This run uses the IHP SG13G2 PDK with a modified .lib file. The gates' delay, capacitance and power values were changed, so the results differ from those of the original IHP SG13G2. The other PDK files (.lef, .gds, wire RC) are unchanged.

**src/rtl/path_graph_pkg.sv**
```systemverilog
// Shared arena-graph constants, adjacency entry helpers and planner FSM states.
// Imported by the planner and the adjacency ROM shared with path mapping.
package path_graph_pkg;

    localparam int NODE_W    = 5;
    localparam int NUM_NODES = 30;
    localparam int MAX_PATH  = 16;
    localparam int ADJ_W     = 4 * NODE_W;

    localparam logic [NODE_W-1:0] NO_NODE    = 5'd31;
    localparam logic [NODE_W-1:0] NODE_LIMIT = 5'd30;
    localparam logic [NODE_W-1:0] PATH_LIMIT = 5'd16;

    // Field slot of each direction inside a {N,E,S,W} entry
    localparam logic [1:0] DIR_N = 2'd3;
    localparam logic [1:0] DIR_E = 2'd2;
    localparam logic [1:0] DIR_S = 2'd1;
    localparam logic [1:0] DIR_W = 2'd0;

    typedef enum logic [2:0] {
        ST_IDLE,
        ST_CHECK,
        ST_DEQ,
        ST_PROBE,
        ST_BACK,
        ST_STREAM,
        ST_DONE
    } plan_state_t;

    function automatic logic [ADJ_W-1:0] adj_entry(
        input logic [NODE_W-1:0] n,
        input logic [NODE_W-1:0] e,
        input logic [NODE_W-1:0] s,
        input logic [NODE_W-1:0] w
    );
        return {n, e, s, w};
    endfunction

    function automatic logic [NODE_W-1:0] adj_dir(
        input logic [ADJ_W-1:0] entry,
        input logic [1:0]       dir
    );
        return entry[int'(dir)*NODE_W +: NODE_W];
    endfunction

endpackage

```
**src/rtl/node_adjacency_rom.sv**
```systemverilog
// Combinational arena map: node id -> {N,E,S,W} neighbour ids.
// Node 29 is isolated; ids without an entry have no neighbours.
module node_adjacency_rom
    import path_graph_pkg::*;
(
    input  logic [NODE_W-1:0] node,
    output logic [ADJ_W-1:0]  entry
);

    always_comb begin
        entry = adj_entry(NO_NODE, NO_NODE, NO_NODE, NO_NODE);
        case (node)
            5'd0:  entry = adj_entry(NO_NODE, 5'd1,    NO_NODE, NO_NODE);
            5'd1:  entry = adj_entry(NO_NODE, 5'd2,    NO_NODE, 5'd0);
            5'd2:  entry = adj_entry(NO_NODE, 5'd3,    5'd8,    5'd1);
            5'd3:  entry = adj_entry(NO_NODE, 5'd4,    5'd7,    5'd2);
            5'd4:  entry = adj_entry(NO_NODE, 5'd5,    NO_NODE, 5'd3);
            5'd5:  entry = adj_entry(NO_NODE, NO_NODE, 5'd11,   5'd4);
            5'd6:  entry = adj_entry(NO_NODE, 5'd7,    NO_NODE, NO_NODE);
            5'd7:  entry = adj_entry(5'd3,    NO_NODE, NO_NODE, 5'd6);
            5'd8:  entry = adj_entry(5'd2,    5'd9,    NO_NODE, NO_NODE);
            5'd11: entry = adj_entry(5'd5,    5'd12,   NO_NODE, 5'd10);
            5'd28: entry = adj_entry(NO_NODE, NO_NODE, NO_NODE, 5'd27);
            default: begin
                // Long east-west corridor 9..27
                if (node >= 5'd9 && node <= 5'd27) begin
                    entry = adj_entry(NO_NODE, node + 5'd1, NO_NODE, node - 5'd1);
                end
            end
        endcase
    end

endmodule

```
**src/rtl/path_planner_tx.sv**
```systemverilog
// BFS path planner over the arena graph; streams the
// start..goal node list one node per clock on path_input.
module path_planner_tx
    import path_graph_pkg::*;
(
    input  logic              clk_3125KHz,
    input  logic              reset,
    input  logic              plan_start,
    input  logic [NODE_W-1:0] start_node,
    input  logic [NODE_W-1:0] goal_node,
    output logic              busy,
    output logic              path_input,
    output logic [NODE_W-1:0] path_planned,
    output logic [4:0]        path_len,
    output logic              plan_done,
    output logic              plan_error
);

    localparam logic [NUM_NODES-1:0] ONE_HOT0 = 1;

    plan_state_t state, state_next;

    logic [NODE_W-1:0]    src, dst, cur, bt, nb;
    logic [1:0]           dir;
    logic [NODE_W-1:0]    head, tail;
    logic [4:0]           len;
    logic [3:0]           sp;
    logic [NUM_NODES-1:0] visited;
    logic [ADJ_W-1:0]     entry;

    logic [NODE_W-1:0] queue  [NUM_NODES];
    logic [NODE_W-1:0] parent [NUM_NODES];
    logic [NODE_W-1:0] stack  [MAX_PATH];

    logic bad_ids, q_empty, bt_full, nb_new, err_now;

    node_adjacency_rom u_rom (
        .node  (cur),
        .entry (entry)
    );

    assign nb      = adj_dir(entry, dir);
    assign bad_ids = (src >= NODE_LIMIT) || (dst >= NODE_LIMIT);
    assign q_empty = (head == tail);
    assign bt_full = (len == PATH_LIMIT);
    assign nb_new  = (state == ST_PROBE) && (nb < NODE_LIMIT) && !visited[nb];

    assign busy         = (state != ST_IDLE) && (state != ST_DONE);
    assign path_input   = (state == ST_STREAM);
    assign path_planned = path_input ? stack[sp] : '0;
    assign path_len     = len;
    assign plan_done    = (state == ST_DONE);

    always_comb begin
        state_next = state;
        err_now    = 1'b0;
        case (state)
            ST_IDLE: if (plan_start) state_next = ST_CHECK;
            ST_CHECK: begin
                if (bad_ids) begin
                    state_next = ST_IDLE;
                    err_now    = 1'b1;
                end else if (src == dst) begin
                    state_next = ST_STREAM;
                end else begin
                    state_next = ST_DEQ;
                end
            end
            ST_DEQ: begin
                if (q_empty) begin
                    state_next = ST_IDLE;
                    err_now    = 1'b1;
                end else begin
                    state_next = ST_PROBE;
                end
            end
            ST_PROBE: begin
                if (nb_new && nb == dst) state_next = ST_BACK;
                else if (dir == DIR_W)   state_next = ST_DEQ;
            end
            ST_BACK: begin
                if (bt_full) begin
                    state_next = ST_IDLE;
                    err_now    = 1'b1;
                end else if (bt == src) begin
                    state_next = ST_STREAM;
                end
            end
            ST_STREAM: if (sp == 4'd0) state_next = ST_DONE;
            ST_DONE:   state_next = ST_IDLE;
            default:   state_next = ST_IDLE;
        endcase
    end

    always_ff @(posedge clk_3125KHz or posedge reset) begin
        if (reset) begin
            state      <= ST_IDLE;
            plan_error <= 1'b0;
            src        <= '0;
            dst        <= '0;
            cur        <= '0;
            bt         <= '0;
            dir        <= DIR_N;
            head       <= '0;
            tail       <= '0;
            len        <= '0;
            sp         <= '0;
            visited    <= '0;
        end else begin
            state      <= state_next;
            plan_error <= err_now;
            case (state)
                ST_IDLE: begin
                    if (plan_start) begin
                        src <= start_node;
                        dst <= goal_node;
                        len <= '0;
                    end
                end
                ST_CHECK: begin
                    visited <= ONE_HOT0 << src;
                    head    <= '0;
                    tail    <= 5'd1;
                    sp      <= '0;
                    len     <= (!bad_ids && src == dst) ? 5'd1 : 5'd0;
                end
                ST_DEQ: begin
                    if (!q_empty) begin
                        cur  <= queue[head];
                        head <= head + 5'd1;
                        dir  <= DIR_N;
                    end
                end
                ST_PROBE: begin
                    dir <= dir - 2'd1;
                    if (nb_new) begin
                        visited[nb] <= 1'b1;
                        tail        <= tail + 5'd1;
                        if (nb == dst) bt <= dst;
                    end
                end
                ST_BACK: begin
                    if (!bt_full) begin
                        len <= len + 5'd1;
                        sp  <= len[3:0];
                        bt  <= parent[bt];
                    end
                end
                ST_STREAM: sp <= sp - 4'd1;
                default: ;
            endcase
        end
    end

    // Storage arrays carry no reset; every entry is written before it is read
    always_ff @(posedge clk_3125KHz) begin
        if (state == ST_CHECK && !bad_ids) begin
            queue[0]    <= src;
            parent[src] <= src;
            stack[0]    <= src;
        end
        if (nb_new) begin
            queue[tail] <= nb;
            parent[nb]  <= cur;
        end
        if (state == ST_BACK && !bt_full) begin
            stack[len[3:0]] <= bt;
        end
    end

endmodule

```
**config.mk**
```make
export PLATFORM = ihp-sg13g2
export DESIGN_NAME = path_planner_tx
export DESIGN_NICKNAME = d
export VERILOG_FILES = /design/src/rtl/path_graph_pkg.sv /design/src/rtl/node_adjacency_rom.sv /design/src/rtl/path_planner_tx.sv
export SDC_FILE = /design/constraint.sdc
export NUM_CORES = 1
export LEC_CHECK = 0
export BUFFER_PORTS_ARGS = -buffer_cell sg13g2_buf_2
export CAP_MARGIN = 10
export CORE_MARGIN = 20
export CORE_UTILIZATION = 45
export DETAILED_ROUTE_END_ITERATION = 6
export LIB_FILES = /design/modified/sg13g2_stdcell_typ_1p20V_25C.lib
export PLACE_DENSITY_LB_ADDON = 0.12
export SETUP_SLACK_MARGIN = 0.15
export SLEW_MARGIN = 0
export SYNTH_ARGS = -nofsm -noshare
export SYNTH_HDL_FRONTEND = slang
export SYNTH_HIERARCHICAL = 1
export SYNTH_SLANG_ARGS = --single-unit
```
**constraint.sdc**
```tcl
create_clock -name clk_3125KHz -period 1.7 [get_ports clk_3125KHz]
set_input_delay 0.34 -clock clk_3125KHz [delete_from_list [all_inputs] [get_ports clk_3125KHz]]
set_output_delay 0.34 -clock clk_3125KHz [all_outputs]
set_load 0.01 [all_outputs]
```
**ihp-sg13g2_excerpts/config.mk**
```make
# From ihp-sg13g2/config.mk (excerpt)
# The design's config.mk overrides what is set with ?=.
export DONT_USE_CELLS += \
sg13g2_lgcp_1 \
sg13g2_sighold \
sg13g2_slgcp_1 \
sg13g2_dfrbp_2
export CORE_MARGIN ?= 17.5
export PLACE_DENSITY ?= 0.65
export MIN_ROUTING_LAYER    ?= Metal2
export MAX_ROUTING_LAYER    ?= Metal5
```
**ihp-sg13g2_excerpts/tech.lef**
```lef
# From ihp-sg13g2/lef/sg13g2_tech.lef (excerpt)
LAYER Metal1
  TYPE ROUTING ;
  DIRECTION HORIZONTAL ;
  PITCH 0.42 ;
  WIDTH 0.16 ;
END Metal1
LAYER Metal2
  TYPE ROUTING ;
  DIRECTION VERTICAL ;
  PITCH 0.48 ;
  WIDTH 0.20 ;
END Metal2
LAYER Metal3
  TYPE ROUTING ;
  DIRECTION HORIZONTAL ;
  PITCH 0.42 ;
  WIDTH 0.20 ;
END Metal3
LAYER Metal4
  TYPE ROUTING ;
  DIRECTION VERTICAL ;
  PITCH 0.48 ;
  WIDTH 0.20 ;
END Metal4
LAYER Metal5
  TYPE ROUTING ;
  DIRECTION HORIZONTAL ;
  PITCH 0.42 ;
  WIDTH 0.20 ;
END Metal5
# From ihp-sg13g2/lef/sg13g2_stdcell.lef (excerpt)
SITE CoreSite
  CLASS CORE ;
  SIZE 0.48 BY 3.78 ;
END CoreSite
```
**ihp-sg13g2_excerpts/setRC.tcl**
```tcl
# From ihp-sg13g2/setRC.tcl (excerpt)
# kohm/um and pF/um, for estimates until the routed wires are extracted.
set_layer_rc -layer Metal2 -resistance 2.53519E-03 -capacitance 1.69121E-04
set_layer_rc -layer Metal3 -resistance 1.54329E-03 -capacitance 1.82832E-04
set_layer_rc -layer Metal4 -resistance 6.31424E-04 -capacitance 1.66454E-04
set_layer_rc -layer Metal5 -resistance 6.84051E-04 -capacitance 8.57431E-05
set_wire_rc -signal -resistance 2.07259E-03 -capacitance 1.73072E-04
set_wire_rc -clock -resistance 2.48603E-03 -capacitance 1.44812E-04
```
**ihp-sg13g2_excerpts/modified/cells.lib**
```liberty
/* Modified .lib (not the original IHP SG13G2 values) */
/* An excerpt, not the whole library; the values are the modified ones that the flow read. Cells:
   for some kinds of gate, the type with the most instances after synthesis of run 1. Some cells of
   the worst setup path after synthesis of run 1 are included. Some of that path's arcs have their
   delay table, with only the index points near the path's slews and loads. Of an arc's conditions,
   only those that set its delay on the path are kept. Further tables are examples, with their first
   few index points only. Everything else is left out. */
/* /design/modified/sg13g2_stdcell_typ_1p20V_25C.lib (modified) */
library (sg13g2_stdcell_typ_1p20V_25C) {
  delay_model : table_lookup;
  capacitive_load_unit (1,pf);
  leakage_power_unit : "1pW";
  time_unit : "1ns";
  voltage_unit : "1V";
  input_threshold_pct_fall : 50;
  input_threshold_pct_rise : 50;
  nom_voltage : 1.2;
  output_threshold_pct_fall : 50;
  output_threshold_pct_rise : 50;
  slew_lower_threshold_pct_fall : 20;
  slew_lower_threshold_pct_rise : 20;
  slew_upper_threshold_pct_fall : 80;
  slew_upper_threshold_pct_rise : 80;
  power_lut_template (POWER_7x7ds1) {
    variable_1 : input_transition_time;
    variable_2 : total_output_net_capacitance;
  }
  lu_table_template (TIMING_DELAY_7x7ds1) {
    variable_1 : input_net_transition;
    variable_2 : total_output_net_capacitance;
  }
  power_lut_template (passive_POWER_7x1ds1) {
    variable_1 : input_transition_time;
  }
  cell (sg13g2_a21o_1) {
    area : 12.7008;
    pin (X) {
      direction : "output";
      function : "((A1*A2)+B1)";
      max_capacitance : 0.3;
      timing () {
        related_pin : "A2";
        timing_sense : positive_unate;
        timing_type : combinational;
        when : "!B1";
        cell_fall (TIMING_DELAY_7x7ds1) {
          index_1 ("0.0186, 0.0966, 0.174");
          index_2 ("0.001, 0.0234, 0.039");
          values ( \
            "0.068376, 0.112222, 0.136825", \
            "0.0896267, 0.133921, 0.158481", \
            "0.104416, 0.149646, 0.174408" \
          );
        }
      }
    }
    pin (A1) {
      direction : "input";
      capacitance : 0.00312522;
    }
    pin (A2) {
      direction : "input";
      capacitance : 0.00322844;
    }
    pin (B1) {
      direction : "input";
      capacitance : 0.00302637;
    }
  }
  cell (sg13g2_a22oi_1) {
    area : 10.8486;
    cell_leakage_power : 191.634;
    pin (Y) {
      direction : "output";
      function : "!((A1*A2)+(B1*B2))";
      max_capacitance : 0.3;
    }
    pin (A1) {
      direction : "input";
      capacitance : 0.00356915;
    }
    pin (A2) {
      direction : "input";
      capacitance : 0.00356004;
    }
    pin (B1) {
      direction : "input";
      capacitance : 0.00349355;
    }
    pin (B2) {
      direction : "input";
      capacitance : 0.0034677;
    }
  }
  cell (sg13g2_and2_1) {
    area : 9.072;
    cell_leakage_power : 280.724;
    pin (X) {
      direction : "output";
      function : "(A*B)";
      max_capacitance : 0.3;
      timing () {
        related_pin : "A";
        timing_sense : positive_unate;
        timing_type : combinational;
        cell_fall (TIMING_DELAY_7x7ds1) {
          index_1 ("0.0186, 0.0966");
          index_2 ("0.001, 0.0234");
          values ( \
            "0.0524339, 0.104437", \
            "0.0836419, 0.136942" \
          );
        }
      }
    }
    pin (A) {
      direction : "input";
      capacitance : 0.00244086;
    }
    pin (B) {
      direction : "input";
      capacitance : 0.00243468;
    }
  }
  cell (sg13g2_buf_1) {
    area : 7.2576;
    cell_leakage_power : 146.722;
    pin (X) {
      direction : "output";
      function : "A";
      max_capacitance : 0.3;
      internal_power () {
        related_pin : "A";
        rise_power (POWER_7x7ds1) {
          index_1 ("0.0186, 0.0966, 0.174");
          index_2 ("0.001, 0.0234, 0.039");
          values ( \
            "0.00325722, 0.00349092, 0.00348492", \
            "0.00310254, 0.00329409, 0.00333787", \
            "0.00312419, 0.00326471, 0.00326963" \
          );
        }
      }
    }
    pin (A) {
      direction : "input";
      capacitance : 0.00285187;
    }
  }
  cell (sg13g2_buf_4) {
    area : 14.5152;
    pin (X) {
      direction : "output";
      function : "A";
      max_capacitance : 1.2;
      timing () {
        related_pin : "A";
        timing_sense : positive_unate;
        timing_type : combinational;
        cell_rise (TIMING_DELAY_7x7ds1) {
          index_1 ("0.0186, 0.0966, 0.174");
          index_2 ("0.001, 0.0936");
          values ( \
            "0.0425176, 0.0878832", \
            "0.0675372, 0.113612", \
            "0.0852414, 0.1328" \
          );
        }
      }
    }
    pin (A) {
      direction : "input";
      capacitance : 0.00466471;
    }
  }
  cell (sg13g2_dfrbpq_1) {
    area : 48.9888;
    cell_leakage_power : 934.244;
    pin (Q) {
      direction : "output";
      function : "IQ";
      max_capacitance : 0.3;
      timing () {
        related_pin : "CLK";
        timing_sense : non_unate;
        timing_type : rising_edge;
        cell_rise (TIMING_DELAY_7x7ds1) {
          index_1 ("0.0186, 0.0966");
          index_2 ("0.0234, 0.039, 0.0648, 0.108");
          values ( \
            "0.203832, 0.243682, 0.309803, 0.419781", \
            "0.238926, 0.278883, 0.344674, 0.454726" \
          );
        }
      }
    }
    pin (CLK) {
      direction : "input";
      capacitance : 0.00238192;
      internal_power () {
        rise_power (passive_POWER_7x1ds1) {
          index_1 ("0.0186, 0.0966, 0.174");
          values ( \
            "0.0058548, 0.00565007, 0.00566406" \
          );
        }
      }
    }
    pin (D) {
      direction : "input";
      capacitance : 0.00122087;
    }
    pin (RESET_B) {
      direction : "input";
      capacitance : 0.00437453;
    }
    ff (IQ,IQN) {
      clear : "RESET_B'";
      clocked_on : "CLK";
      next_state : "D";
    }
  }
  cell (sg13g2_inv_1) {
    area : 5.4432;
    cell_leakage_power : 75.6038;
    pin (Y) {
      direction : "output";
      function : "!(A)";
      max_capacitance : 0.3;
    }
    pin (A) {
      direction : "input";
      capacitance : 0.00309685;
    }
  }
  cell (sg13g2_inv_2) {
    area : 7.2576;
    pin (Y) {
      direction : "output";
      function : "!(A)";
      max_capacitance : 0.6;
      timing () {
        related_pin : "A";
        timing_sense : negative_unate;
        timing_type : combinational;
        cell_fall (TIMING_DELAY_7x7ds1) {
          index_1 ("0.0186, 0.0966, 0.174");
          index_2 ("0.001, 0.0468, 0.078");
          values ( \
            "0.0162646, 0.0673669, 0.0997866", \
            "0.032165, 0.110214, 0.145738", \
            "0.0403845, 0.142119, 0.183875" \
          );
        }
      }
    }
    pin (A) {
      direction : "input";
      capacitance : 0.00612887;
    }
  }
  cell (sg13g2_mux2_1) {
    area : 18.144;
    cell_leakage_power : 500.068;
    pin (X) {
      direction : "output";
      function : "(!S*A0)+(S*A1)";
      max_capacitance : 0.3;
      timing () {
        related_pin : "S";
        timing_sense : negative_unate;
        timing_type : combinational;
        when : "(A0 * !A1)";
        cell_fall (TIMING_DELAY_7x7ds1) {
          index_1 ("0.0186, 0.0966, 0.174");
          index_2 ("0.001, 0.0234, 0.039");
          values ( \
            "0.113658, 0.167841, 0.197465", \
            "0.141033, 0.195158, 0.224882", \
            "0.158478, 0.212505, 0.242352" \
          );
        }
      }
      internal_power () {
        related_pin : "S";
        rise_power (POWER_7x7ds1) {
          index_1 ("0.0186, 0.0966, 0.174");
          index_2 ("0.001, 0.0234, 0.039");
          values ( \
            "0.00762449, 0.00794419, 0.00796729", \
            "0.00754776, 0.00785125, 0.00790031", \
            "0.00752155, 0.00776557, 0.00781732" \
          );
        }
      }
    }
    pin (A0) {
      direction : "input";
      capacitance : 0.00328105;
    }
    pin (A1) {
      direction : "input";
      capacitance : 0.00340384;
    }
    pin (S) {
      direction : "input";
      capacitance : 0.00595937;
    }
  }
  cell (sg13g2_nand2_1) {
    area : 7.2576;
    cell_leakage_power : 199.052;
    pin (Y) {
      direction : "output";
      function : "!(A*B)";
      max_capacitance : 0.3;
    }
    pin (A) {
      direction : "input";
      capacitance : 0.00239532;
    }
    pin (B) {
      direction : "input";
      capacitance : 0.00247184;
    }
  }
  cell (sg13g2_nand4_1) {
    area : 10.8864;
    pin (Y) {
      direction : "output";
      function : "!(A*B*C*D)";
      max_capacitance : 0.3;
      timing () {
        related_pin : "D";
        timing_sense : negative_unate;
        timing_type : combinational;
        cell_fall (TIMING_DELAY_7x7ds1) {
          index_1 ("0.0186, 0.0966, 0.174");
          index_2 ("0.001, 0.0234");
          values ( \
            "0.0746607, 0.234801", \
            "0.0979146, 0.260987", \
            "0.11385, 0.282092" \
          );
        }
      }
    }
    pin (A) {
      direction : "input";
      capacitance : 0.00238295;
    }
    pin (B) {
      direction : "input";
      capacitance : 0.00249858;
    }
    pin (C) {
      direction : "input";
      capacitance : 0.00251413;
    }
    pin (D) {
      direction : "input";
      capacitance : 0.00248945;
    }
  }
  cell (sg13g2_nor2_1) {
    area : 7.2576;
    cell_leakage_power : 103.654;
    pin (Y) {
      direction : "output";
      function : "!(A+B)";
      max_capacitance : 0.3;
      timing () {
        related_pin : "A";
        timing_sense : negative_unate;
        timing_type : combinational;
        cell_rise (TIMING_DELAY_7x7ds1) {
          index_1 ("0.0186, 0.0966");
          index_2 ("0.001, 0.0234");
          values ( \
            "0.0369142, 0.152167", \
            "0.0577373, 0.179555" \
          );
        }
      }
    }
    pin (A) {
      direction : "input";
      capacitance : 0.00346638;
    }
    pin (B) {
      direction : "input";
      capacitance : 0.00332773;
    }
  }
  cell (sg13g2_o21ai_1) {
    area : 9.072;
    cell_leakage_power : 249.481;
    pin (Y) {
      direction : "output";
      function : "!((A1+A2)*B1)";
      max_capacitance : 0.3;
      timing () {
        related_pin : "A1";
        timing_sense : negative_unate;
        timing_type : combinational;
        cell_rise (TIMING_DELAY_7x7ds1) {
          index_1 ("0.0186, 0.0966");
          index_2 ("0.001, 0.0234, 0.039");
          values ( \
            "0.0401049, 0.134176, 0.19859", \
            "0.057209, 0.153619, 0.218203" \
          );
        }
      }
    }
    pin (A1) {
      direction : "input";
      capacitance : 0.00316926;
    }
    pin (A2) {
      direction : "input";
      capacitance : 0.00314016;
    }
    pin (B1) {
      direction : "input";
      capacitance : 0.00301705;
    }
  }
  cell (sg13g2_or2_1) {
    area : 9.072;
    cell_leakage_power : 275.748;
    pin (X) {
      direction : "output";
      function : "(A+B)";
      max_capacitance : 0.3;
      timing () {
        related_pin : "A";
        timing_sense : positive_unate;
        timing_type : combinational;
        cell_rise (TIMING_DELAY_7x7ds1) {
          index_1 ("0.0186, 0.0966, 0.174");
          index_2 ("0.001, 0.0234, 0.039");
          values ( \
            "0.043966, 0.095426, 0.129304", \
            "0.0729537, 0.124822, 0.158741", \
            "0.0916477, 0.144194, 0.178081" \
          );
        }
      }
    }
    pin (A) {
      direction : "input";
      capacitance : 0.00286375;
    }
    pin (B) {
      direction : "input";
      capacitance : 0.00266466;
    }
  }
  cell (sg13g2_tiehi) {
    area : 7.2576;
    cell_leakage_power : 114.971;
    pin (L_HI) {
      direction : "output";
      function : "1";
    }
  }
  cell (sg13g2_xor2_1) {
    area : 14.5152;
    cell_leakage_power : 216.236;
    pin (X) {
      direction : "output";
      function : "(A^B)";
      max_capacitance : 0.3;
      timing () {
        related_pin : "A";
        timing_sense : non_unate;
        timing_type : combinational;
        cell_rise (TIMING_DELAY_7x7ds1) {
          index_1 ("0.0186, 0.0966");
          index_2 ("0.001, 0.0234, 0.039");
          values ( \
            "0.0434574, 0.141094, 0.207964", \
            "0.0646313, 0.165588, 0.232676" \
          );
        }
      }
    }
    pin (A) {
      direction : "input";
      capacitance : 0.00718159;
    }
    pin (B) {
      direction : "input";
      capacitance : 0.00641951;
    }
  }
}
```
(results with the modified .lib)
==> Cells and area after synthesis of run 1, for the excerpt's cell types <==
{ "synth_cell_usage": {"columns": ["lib_cell", "count", "total_area_um2"], "rows": [
  ["dfrbpq_1", 455, 22289.9],
  ["mux2_1", 423, 7674.9],
  ["buf_1", 188, 1364.4],
  ["nand2_1", 118, 856.4],
  ["o21ai_1", 84, 762.0],
  ["nor2_1", 64, 464.5],
  ["and2_1", 52, 471.7],
  ["a22oi_1", 47, 509.9],
  ["xor2_1", 17, 246.8],
  ["inv_1", 14, 76.2],
  ["buf_4", 12, 174.2],
  ["nand4_1", 10, 108.9],
  ["a21o_1", 7, 88.9],
  ["or2_1", 7, 63.5],
  ["inv_2", 3, 21.8],
  ["tiehi", 1, 7.3],
  ["types not in the excerpt (19)", 370, 7083.4],
  ["total", 1872, 42264.7]
]} }

==> Worst setup path after synthesis of run 1, arc by arc <==
No wires, ideal clock.
{ "synth_path_start": {"path_type": "register to register", "launch_clock_arrival_ns": 0.0000} }
{ "synth_path_arcs": {"columns": ["lib_cell", "pins", "edges", "input_slew_ns", "load_cap_pF", "arc_delay_ns", "out_arrival_ns"], "rows": [
  ["dfrbpq_1", "CLK->Q", "rise->rise", 0.0000, 0.0421, 0.2434, 0.2434],
  ["inv_2", "A->Y", "rise->fall", 0.1639, 0.0195, 0.0792, 0.3226],
  ["nand2_1", "B->Y", "fall->rise", 0.0569, 0.0026, 0.0398, 0.3624],
  ["nand4_1", "D->Y", "rise->fall", 0.0286, 0.0032, 0.0933, 0.4557],
  ["a21o_1", "A2->X", "fall->fall", 0.0680, 0.0060, 0.0918, 0.5474],
  ["buf_1", "A->X", "fall->fall", 0.0249, 0.0032, 0.0365, 0.5840],
  ["mux4_1", "A0->X", "fall->fall", 0.0126, 0.0045, 0.1393, 0.7233],
  ["buf_4", "A->X", "fall->fall", 0.0353, 0.0288, 0.0539, 0.7772],
  ["and2_1", "A->X", "fall->fall", 0.0223, 0.0058, 0.0650, 0.8422],
  ["and2_1", "B->X", "fall->fall", 0.0273, 0.0045, 0.0690, 0.9112],
  ["buf_4", "A->X", "fall->fall", 0.0238, 0.0274, 0.0500, 0.9612],
  ["a22oi_1", "A1->Y", "fall->rise", 0.0214, 0.0025, 0.0434, 1.0045],
  ["and3_1", "C->X", "rise->rise", 0.0451, 0.0049, 0.1170, 1.1215],
  ["buf_4", "A->X", "rise->rise", 0.0366, 0.0215, 0.0584, 1.1799],
  ["and2_1", "A->X", "rise->rise", 0.0236, 0.0034, 0.0703, 1.2502],
  ["buf_2", "A->X", "rise->rise", 0.0274, 0.0323, 0.0650, 1.3152],
  ["buf_4", "A->X", "rise->rise", 0.0456, 0.0485, 0.0746, 1.3898],
  ["mux2_1", "S->X", "rise->fall", 0.0389, 0.0032, 0.1262, 1.5160],
  ["buf_2", "A->X", "fall->fall", 0.0303, 0.0097, 0.0470, 1.5630],
  ["buf_2", "A->X", "fall->fall", 0.0173, 0.0335, 0.0625, 1.6254],
  ["mux2_1", "A1->X", "fall->fall", 0.0377, 0.0012, 0.0865, 1.7120]
]} }
{ "synth_path_end": {"arrival_ns": 1.7120, "required_ns": 1.5900, "setup_slack_ns": -0.1220} }

(results with the modified .lib)
==> results of run 1 <==
[cell families (layout without fill, tap and decap cells)]
| logic type | after synthesis | after routing | synth area share |
|---|---|---|---|
| flip-flops | 455 | 455 | 0.527 |
| XOR/XNOR | 31 | 31 | 0.0106 |
| other | 1 | 380 | 0.000172 |
| buffers and inverters | 280 | 557 | 0.0533 |
| AND/OR/NAND/NOR | 378 | 378 | 0.0762 |
| AO/OA/AOI/OAI | 184 | 184 | 0.0426 |
| multiplexers | 543 | 543 | 0.290 |
[report_power, final]
part           switching [mW]  internal (mW)
Clock                    3.48           3.96
Sequential               1.11           9.49
Combinational            8.08           7.17
[per-stage QoR]
step / total power, mW / utilization / std cells / hold WS [ns]
5_1_grt: 35.1 / 0.572 / 2528 / 0.186
3_3_place_gp: 22.8 / 0.508 / 2380 / 0.235
3_5_place_dp: 23.0 / 0.508 / 2381 / 0.238
2_1_floorplan: 19.0 / - / 2251 / 0.222
4_1_cts: 31.4 / 0.554 / 2479 / 0.224
6_report: 33.3 / 0.572 / 2528 / 0.243
[how the worst max path moves through the flow]
| stage | startpoint | to | slack (ns) | cells past startpoint |
|---|---|---|---|---|
| 6_report | cur[0] | queue[24][2] | -0.18 | 20 |
| 5_1_grt | cur[0] | parent[23][2] | -0.28 | 16 |
| 2_1_floorplan | cur[0] | parent[0][3] | -0.04 | 20 |
| 3_3_place_gp | cur[0] | queue[5][4] | -0.12 | 17 |
| 4_1_cts | cur[2] | queue[29][4] | -0.06 | 17 |
| 3_5_place_dp | cur[0] | parent[1][0] | -0.17 | 17 |
[metal layers]
layer   track usage  share of wire  vias up
Metal2        0.219           0.54     7230
Metal1            -              -     8051
Metal3        0.138           0.43      335
Metal4      0.00158          0.033        5
Metal5            0        0.00028        -
[placed cells by master (no fill, tap or decap), drive strengths merged]
cell type,n
buf,540
dfrbpq,455
mux2,423
tiehi,380
mux4,120
nand2,119
o21ai,84
nor2,67
and2,52
a22oi,47
a21oi,42
nand3,34
nand2b,30
nor2b,25
xor2,17
inv,17
nor3,16
xnor2,14
nand4,10
or2,7
a21o,7
and3,7
nor4,5
a221oi,4
and4,3
nand3b,2
or3,1
[synthesized netlist by cell type]
| library cell | number |
|---|---|
| buf_1 | 188 |
| and4_1 | 3 |
| and2_1 | 52 |
| xor2_1 | 17 |
| nand2_2 | 1 |
| inv_1 | 14 |
| o21ai_1 | 84 |
| mux2_1 | 423 |
| buf_2 | 60 |
| nand4_1 | 10 |
| buf_8 | 3 |
| a21o_1 | 7 |
| tiehi | 1 |
| buf_4 | 12 |
| or2_1 | 7 |
| mux4_1 | 120 |
| nand3b_1 | 2 |
| nor4_1 | 4 |
| nor2b_1 | 25 |
| nand2b_1 | 30 |
| nor2_2 | 3 |
| nor2_1 | 64 |
| nand2_1 | 118 |
| nand3_1 | 34 |
| dfrbpq_1 | 455 |
| a22oi_1 | 47 |
| a21oi_1 | 42 |
| or3_1 | 1 |
| inv_2 | 3 |
| nor4_2 | 1 |
| a221oi_1 | 4 |
| nor3_2 | 3 |
| xnor2_1 | 14 |
| nor3_1 | 13 |
| and3_1 | 7 |
[sequential cells by signal, summed over array words and instances, names as in the netlist, 4 cells and up]
name and cells:
sp 4, path_len 5, queue 150, stack 80, dst 5, cur 5, bt 5, src 5
tail 5, parent 150, visited 30, head 5
[area by class of cell]
class                           instances  area (um^2)  share of cell area
Clock buffer                           82         3680              0.0695
Inverter                               17          109             0.00206
Multi-Input combinational cell       1136        17800               0.336
Sequential cell                       455        22300               0.421
Tie cell                              380         2760              0.0521
Timing Repair Buffer                  458         6280               0.119
[critical path, delay by kind of cell (launching register included)]
| kind | cells | cell delay [ns] |
|---|---|---|
| buffers and inverters | 11 | 0.54 |
| AOI/OAI and AO/OA | 1 | 0.07 |
| and+or+nand+nor | 4 | 0.41 |
| DFF | 1 | 0.18 |
| muxes | 4 | 0.54 |
[timing repair]
action	CTS	global route
resized for setup	66	120
pin swaps	8	36
endpoints found under the hold margin	0	0
setup buffers	16	49
setup endpoints to repair	348	349
==> results.sh, run 1 <==
export IMPL_wl_metal4_mm=2.72
export IMPL_ys_ff_latch=455
export IMPL_ant_nets=0
export IMPL_cts_sinks=455
export IMPL_crit_type="reg -> reg"
export IMPL_antenna_found_initial=0
export IMPL_maxSlewViolCount=0
export IMPL_max_freq_ghz=0.531
export IMPL_worstReg2RegEnd="queue[24][2]"
export IMPL_drt_vias_per_instance=6.18
export IMPL_setup_viol=337
export IMPL_cp_arrival_ns=1.98
export IMPL_pin_count=27
export IMPL_rows=80
export IMPL_worstSetupEndpointType="flip-flop"
export IMPL_cts_root_buffer="buf_16"
export IMPL_worstHoldStart="visited[18]"
export IMPL_startpoint_type="flip-flop"
export IMPL_ys_types=35
export IMPL_cts_buffer_depth=3
export IMPL_violations="fanout limit, setup timing"
export IMPL_slew_headroom=0.858
export IMPL_drt_metal2_wl_mm=43.5
export IMPL_fin_tns_setup_ns=-39.44
export IMPL_crit_required_ns=1.80
export IMPL_yosysTopAreaCellShare=0.527
export IMPL_pre_cts_ws_ns=-0.175
export IMPL_postLayoutCellArea_mm2=0.0529
export IMPL_powerDensity_mw_per_mm2=629
export IMPL_grt_pass1_vias=16400
export IMPL_synth_area_leaders="dfrbpq_1 (53%), mux2_1 (18%), mux4_1 (11%), buf_1 (3.2%), nand2_1 (2.0%)"
export IMPL_syn_area_mm2=0.0423
export IMPL_crit_fanout=8
export IMPL_dieArea_mm2=0.120
export IMPL_worstSkewPairLatency_ns=0.21
export IMPL_fp_dieH_um=346
export IMPL_grt_pass1_wl_mm=122
export IMPL_r2r_cells=20
export IMPL_r2r_start="cur[0]"
export IMPL_holdBufCountCts=0
export IMPL_drv_fanout=1
export IMPL_grt_max_degree=17
export IMPL_finClkSkew_ns=0.0235
export IMPL_yosysWarnings=4
export IMPL_nWellTaps=0
export IMPL_period_needed_ns=1.88
export IMPL_reg2reg_slack_ns=-0.18
export IMPL_synth_top_cell_by_area="dfrbpq_1"
export IMPL_htreeDepth=4
export IMPL_layout_drive_gt1_share=0.145
export IMPL_synthCells=1872
export IMPL_ir_drop_v=0.0167
export IMPL_dpl_hpwl_mm=60.4
export IMPL_drv_cap=0
export IMPL_die_x_um=346
export IMPL_gr_total_overflow=0
export IMPL_first_pass_iters=4
export IMPL_gp_congestion=0.489
export IMPL_floorplan_initialDensity=0.456
export IMPL_wl_metal3_mm=35.1
export IMPL_hold_path_class="reg -> reg"
export IMPL_min_period_over_period=1.11
export IMPL_finalHoldViolations=0
export IMPL_route_detailed_drc=0
export IMPL_layout_setup_ws_ns=-0.185
export IMPL_cpPeakStageDelay_ns=0.18
export IMPL_routed_wl_mm=81.3
export IMPL_cts_tree="done"
export IMPL_status="finished, violations left"
export IMPL_avgRoutedWirePerCell_um=32.2
export IMPL_post_dp_cell_area_mm2=0.0471
export IMPL_core_area_mm2=0.0926
export IMPL_tightest_slew_ns=0.355
export IMPL_fillers=4633
export IMPL_clk_pin_slew_ns=0.01
export IMPL_diodes=0
export IMPL_syn_to_final_growth_pct=25.3
export IMPL_hold_path_depth=2
export IMPL_via_count=15600
export IMPL_io_buffer_count=26
export IMPL_avgSynthCellArea_um2=22.6
export IMPL_rsz0062_at_grt="yes"
export IMPL_fin_nets=2535
export IMPL_track_usage=0.0875
export IMPL_cts_made_buffers=74
export IMPL_leakage_nw=5520
export IMPL_drtIter0Drc=751
export IMPL_path_cells="buf_2 -> nor3_2 -> buf_1 -> buf_2 -> nand2_2 -> mux4_1 -> buf_4 -> buf_16 -> mux4_1 -> inv_2 -> a221oi_1 -> nor3_2 -> and2_2 -> buf_2 -> mux2_1 -> buf_8 -> buf_8 -> buf_16 -> buf_16 -> mux2_1"
export IMPL_yosysSeqAreaShare=0.527
export IMPL_worstHoldEndpoint="visited[18]"
export IMPL_critPathSlowestCell="dfrbpq_2"
Note: power is estimated with default switching activity, not from simulation.
==> run 2, diff against run 1 <==
--- a/config.mk
+++ b/config.mk
@@ -16,5 +16,4 @@
 export SLEW_MARGIN = 0
 export SYNTH_ARGS = -nofsm -noshare
 export SYNTH_HDL_FRONTEND = slang
-export SYNTH_HIERARCHICAL = 1
 export SYNTH_SLANG_ARGS = --single-unit
(results with the modified .lib)
==> results.sh, run 2 <==
export IMPL_fillers=4639
export IMPL_startpoint_type="flip-flop"
export IMPL_io_buffer_count=26
export IMPL_synthCells=1933
export IMPL_fin_nets=2687
export IMPL_yosysSeqAreaShare=0.529
export IMPL_core_area_mm2=0.0923
export IMPL_status="finished, violations left"
export IMPL_violations="fanout limit, setup timing"
export IMPL_ir_drop_v=0.0319
export IMPL_cp_arrival_ns=1.95
export IMPL_drt_vias_per_instance=6.02
export IMPL_avgRoutedWirePerCell_um=31.0
export IMPL_synth_flop_cell="dfrbpq_1"
export IMPL_first_pass_iters=5
export IMPL_ys_ff_latch=454
export IMPL_gp_congestion=0.463
export IMPL_hold_path_class="reg -> reg"
export IMPL_crit_fanout=8
export IMPL_track_usage=0.0918
export IMPL_nWellTaps=0
export IMPL_dieArea_mm2=0.119
export IMPL_route_detailed_drc=0
export IMPL_worstSkewPairLatency_ns=0.21
export IMPL_via_count=16100
export IMPL_slew_headroom=0.815
export IMPL_cts_made_buffers=74
export IMPL_crit_required_ns=1.79
export IMPL_min_period_over_period=1.09
export IMPL_period_needed_ns=1.86
export IMPL_cts_buffer_depth=3
export IMPL_cts_sinks=454
export IMPL_drtIter0Drc=918
export IMPL_syn_to_final_growth_pct=25.5
export IMPL_layout_setup_ws_ns=-0.161
export IMPL_syn_area_mm2=0.0420
export IMPL_avgSynthCellArea_um2=21.7
export IMPL_yosysWarnings=1
export IMPL_netlist_top_cells_count="dfrbpq_1 (454), mux2_1 (341), buf_1 (138)"
export IMPL_rsz0062_at_grt="yes"
export IMPL_layout_common_cells="dfrbpq_1 (447), tiehi (380), mux2_1 (339), buf_1 (295), mux4_1 (112)"
export IMPL_synth_area_leaders="dfrbpq_1 (53%), mux2_1 (15%), mux4_1 (10%), buf_1 (2.4%), nand2_1 (2.1%)"
export IMPL_cts_root_buffer="buf_16"
export IMPL_drv_cap=0
export IMPL_diodes=0
export IMPL_yosysMostFrequentCell="dfrbpq_1"
export IMPL_grt_pass1_wl_mm=126
export IMPL_htreeDepth=4
export IMPL_yosysTopAreaCellShare=0.529
export IMPL_fin_util=0.571
export IMPL_floorplan_initialDensity=0.455
export IMPL_setup_viol=296
export IMPL_final_common_cell="dfrbpq_1"
export IMPL_layout_drive_gt1_share=0.154
export IMPL_finalHoldViolations=0
export IMPL_die_x_um=346
export IMPL_ant_nets=0
export IMPL_antenna_found_initial=0
export IMPL_fp_dieH_um=346
export IMPL_reg_top3="parent: 150 flops, queue: 150 flops, stack: 80 flops"
export IMPL_grt_max_degree=17
export IMPL_leakage_nw=5470
export IMPL_max_freq_ghz=0.537
export IMPL_tightest_slew_ns=0.464
export IMPL_synth_top_cell_by_area="dfrbpq_1"
export IMPL_ys_types=39
export IMPL_rows=80
export IMPL_drv_fanout=1
export IMPL_dpl_hpwl_mm=63.1
export IMPL_routed_wl_mm=83.1
export IMPL_clk_pin_slew_ns=0.01
export IMPL_worstSetupEndpointType="flip-flop"
export IMPL_crit_type="reg -> reg"
export IMPL_grt_pass1_vias=17400
export IMPL_pin_count=27
export IMPL_cts_tree="done"
export IMPL_finClkSkew_ns=0.0210
export IMPL_powerDensity_mw_per_mm2=614
export IMPL_fin_hold_ws_ns=0.241
export IMPL_gr_total_overflow=0
export IMPL_maxSlewViolCount=0
run 2: cell count changes after synthesis, sizes merged, moves of 12 or more:
cell    before  now
or2          7   22
inv         17   41
nor3        16   40
nor2b       25   41
nor2        67   98
mux2       423  342
nand2b      30   46
buf        263  230
and2        52   64
run 2: layout make-up:
cell class | instances | area [um^2] | share of cell area
inverters | 41 | 247 | 0.00468
clock buffers | 82 | 3690 | 0.0700
tie cells | 380 | 2760 | 0.0523
multi-input cells | 1207 | 17800 | 0.337
repair buffers | 516 | 6000 | 0.114
flip-flops and latches | 454 | 22300 | 0.422
run 2: kinds of logic (layout without fill, tap and decap cells):
logic type,after synthesis,count (layout),synth area share
buffers and inverters,271,639,0.0534
other,1,380,0.000173
XOR/XNOR,32,32,0.0111
multiplexers,454,454,0.249
AND/OR/NAND/NOR,500,500,0.104
AO/OA/AOI/OAI,221,221,0.0527
flip-flops,454,454,0.529
run 2: worst paths after layout:
check	start	to	slack (ns)	cells after the start
max	cur[1]	parent[13][1]	-0.16	16
min	visited[19]	visited[19]	0.24	2
max reg2reg	cur[1]	parent[13][1]	-0.16	16
min reg2reg	visited[19]	visited[19]	0.24	2
max in group asynchronous	reset	head[1]	0.90	5
min in group asynchronous	reset	state[0]	0.40	2
run 2: routing by layer:
metal,wire (um),vias to the layer above,GRT usage
Metal1,-,8385,-
Metal2,42400,7445,0.215
Metal3,38600,310,0.156
Metal4,2070,2,0.00199
Metal5,4,-,0
run 2: stage by stage:
| step | setup WS, ns | setup TNS, ns | area, um^2 | power (mW) | std cells |
|---|---|---|---|---|---|
| floorplan | 0.0497 | 0 | 45100 | 18.6 | 2312 |
| global placement | -0.214 | -38.52 | 47100 | 23.2 | 2508 |
| detailed placement | -0.210 | -36.48 | 47100 | 23.3 | 2508 |
| CTS | -0.0961 | -12.49 | 52300 | 32.1 | 2655 |
| global route | -0.281 | -63.46 | 52700 | 34.3 | 2680 |
| finish | -0.161 | -29.67 | 52700 | 32.4 | 2680 |
run 2: where the power goes:
| part | internal, mW | switching [mW] | total, mW |
|---|---|---|---|
| registers | 9.34 | 0.964 | 10.3 |
| clock network | 3.96 | 3.49 | 7.46 |
| logic | 6.15 | 8.44 | 14.6 |
| total | 19.5 | 12.9 | 32.4 |
run 2: timing repair:
item,4_1_cts,5_1_grt
gates resized for setup,114,37
setup buffers,65,25
setup endpoints to repair,346,353
hold buffers,0,0
pin swaps,83,35
run 2: worst max-delay path, stage by stage (launching register included):
cell	delay, ns
dfrbpq_2	0.20
buf_8	0.06
nor2b_2	0.11
buf_1	0.05
a22oi_1	0.04
o21ai_1	0.08
or2_1	0.08
nand4_1	0.09
mux2_1	0.13
a221oi_1	0.15
nand4_1	0.18
buf_8	0.08
buf_4	0.04
buf_8	0.05
mux2_1	0.11
and2_2	0.14
mux2_1	0.14
==> run 3, diff against run 2 <==
==> constraint.sdc (replaced) <==
create_clock -name clk_3125KHz -period 2 [get_ports clk_3125KHz]
set_input_delay 0.4 -clock clk_3125KHz [delete_from_list [all_inputs] [get_ports clk_3125KHz]]
set_output_delay 0.4 -clock clk_3125KHz [all_outputs]
set_load 0.01 [all_outputs]
(results with the modified .lib)
==> results.sh, run 3 (synthesis gave the netlist of run 2 again) <==
export IMPL_startpoint="cur[1]"
export IMPL_nWellTaps=0
export IMPL_gr_total_overflow=0
export IMPL_stdcell_count=2612
export IMPL_ant_nets=0
export IMPL_leakage_nw=5600
export IMPL_rows=80
export IMPL_crit_fanout=6
export IMPL_critPathSlowestCell="dfrbpq_2"
export IMPL_tightest_slew_ns=0.465
export IMPL_worstSkewPairLatency_ns=0.22
export IMPL_worstSetupEndpointType="flip-flop"
export IMPL_cts_tree="done"
export IMPL_path_cells="buf_8 -> buf_16 -> buf_2 -> or2_1 -> o21ai_1 -> a22oi_1 -> or3_1 -> nand3_1 -> buf_4 -> mux2_1 -> a221oi_1 -> buf_1 -> and4_2 -> buf_8 -> buf_8 -> buf_8 -> nand3_1 -> buf_2 -> buf_1 -> nor2_2 -> buf_8 -> mux2_1"
export IMPL_antenna_found_initial=0
export IMPL_cts_buffer_depth=3
export IMPL_cp_common_cell="buf_8"
export IMPL_maxSlewViolCount=0
export IMPL_status="finished, violations left"
export IMPL_routed_wl_mm=83.8
export IMPL_final_common_cell="dfrbpq_1"
export IMPL_r2r_start="cur[1]"
export IMPL_cpPeakStageDelay_ns=0.19
export IMPL_worstHoldStart="visited[28]"
export IMPL_swShare=0.402
export IMPL_drt_vias_per_instance=6.21
export IMPL_die_x_um=346
export IMPL_via_count=16200
export IMPL_setup_viol=18
export IMPL_layout_common_cells="dfrbpq_1 (448), tiehi (380), mux2_1 (338), buf_1 (247), mux4_1 (112)"
export IMPL_drv_fanout=1
export IMPL_cts_sinks=454
export IMPL_fp_dieH_um=346
export IMPL_core_area_mm2=0.0923
export IMPL_slew_headroom=0.815
export IMPL_floorplan_initialDensity=0.455
export IMPL_dpl_hpwl_mm=63.0
export IMPL_p_int_mw=15.7
export IMPL_crit_type="reg -> reg"
export IMPL_min_period_over_period=1.01
export IMPL_gp_congestion=0.466
export IMPL_drtIter0Drc=789
export IMPL_multi_input_area_mm2=0.0177
export IMPL_pin_count=27
export IMPL_io_buffer_count=26
export IMPL_first_pass_iters=5
export IMPL_cp_top_family="buffers and inverters"
export IMPL_grt_pass1_wl_mm=125
export IMPL_track_usage=0.0912
export IMPL_syn_to_final_growth_pct=22.2
export IMPL_htreeDepth=4
export IMPL_route_detailed_drc=0
export IMPL_layout_drive_gt1_share=0.148
export IMPL_p_seq_frac=0.338
export IMPL_period_needed_ns=2.02
export IMPL_hold_path_class="reg -> reg"
export IMPL_diodes=0
export IMPL_drv_cap=0
export IMPL_fin_util=0.556
export IMPL_layout_setup_ws_ns=-0.0211
export IMPL_avgRoutedWirePerCell_um=32.1
export IMPL_timing_critical_path_buf_inv=11
export IMPL_fin_nets=2619
export IMPL_fillers=4748
export IMPL_violations="fanout limit, setup timing"
export IMPL_reg_top3="parent: 150 flops, queue: 150 flops, stack: 80 flops"
export IMPL_cts_made_buffers=74
export IMPL_max_freq_ghz=0.495
export IMPL_seqCellArea_mm2=0.0223
export IMPL_finClkSkew_ns=0.0306
export IMPL_switching_power_mw=10.5
export IMPL_holdBufCountCts=0
export IMPL_rsz0062_at_grt="yes"
export IMPL_ir_drop_v=0.0216
export IMPL_grt_max_degree=17
export IMPL_startpoint_type="flip-flop"
export IMPL_powerDensity_mw_per_mm2=511
export IMPL_combPwrFrac=0.420
export IMPL_dp_cells=2395
export IMPL_dieArea_mm2=0.119
export IMPL_clk_pin_slew_ns=0.01
export IMPL_crit_required_ns=2.11
export IMPL_cts_root_buffer="buf_16"
export IMPL_finalHoldViolations=0
export IMPL_grt_pass1_vias=16900
export IMPL_clkPwrFrac=0.242
export IMPL_cp_arrival_ns=2.13
-- run 3: changes by cell type in the layout (fill, tap and decap cells not counted), sizes merged --
cell,change
buf,-68
-- run 3: power groups by stage --
stage	sequential (mW)	combinational [mW]	clock [mW]
6_report	8.86	11.0	6.36
4_1_cts	8.87	10.2	6.44
3_5_place_dp	8.90	9.92	0
3_3_place_gp	8.88	9.84	0
5_1_grt	9.02	12.0	6.79
2_1_floorplan	8.36	7.24	0
-- run 3: path summary, 6_finish.rpt --
check	cells after the start	slack, ns	endpoint
max	22	-0.02	queue[8][0]
min	2	0.24	visited[28]
max reg2reg	22	-0.02	queue[8][0]
min reg2reg	2	0.24	visited[28]
max in group asynchronous	4	1.11	visited[15]
min in group asynchronous	2	0.59	dir[0]
-- run 3: layout make-up --
class	count	share of cell area
inverter	41	0.00473
multi-input combinational	1207	0.345
clock buffer	82	0.0718
sequential	454	0.433
tie	380	0.0537
timing repair buffer	448	0.0914
-- run 3: per-layer routing --
layer,GRT usage,wire length [um],up-vias
Metal1,-,-,8254
Metal2,0.221,43200,7531
Metal3,0.150,37700,426
Metal4,0.00139,2860,6
Metal5,0,19,-
-- run 3: tightest hold or removal path: cells and delay by family, from the launching register on --
kind	cells	cell delay, ns
simple gates	1	0.03
flops	1	0.15
compound gates	1	0.02
-- run 3: what timing repair did --
action / 4_1_cts / 5_1_grt
gates resized for setup: 42 / 184
endpoints found under the setup margin: 334 / 339
setup buffers: 62 / 73
pin swaps: 24 / 68
-- run 3: per-stage QoR --
step	power (mW)	hold slack, ns	setup TNS (ns)	cell area [um^2]	setup slack (ns)
after floorplan	15.6	0.222	0	44800	0.292
after global placement	18.7	0.235	-16.63	45400	-0.126
after detailed placement	18.8	0.237	-12.11	45400	-0.115
after CTS	25.5	0.240	0	49800	0.153
after global routing	27.8	0.233	-31.00	51300	-0.189
final	26.2	0.239	-0.193	51300	-0.0211
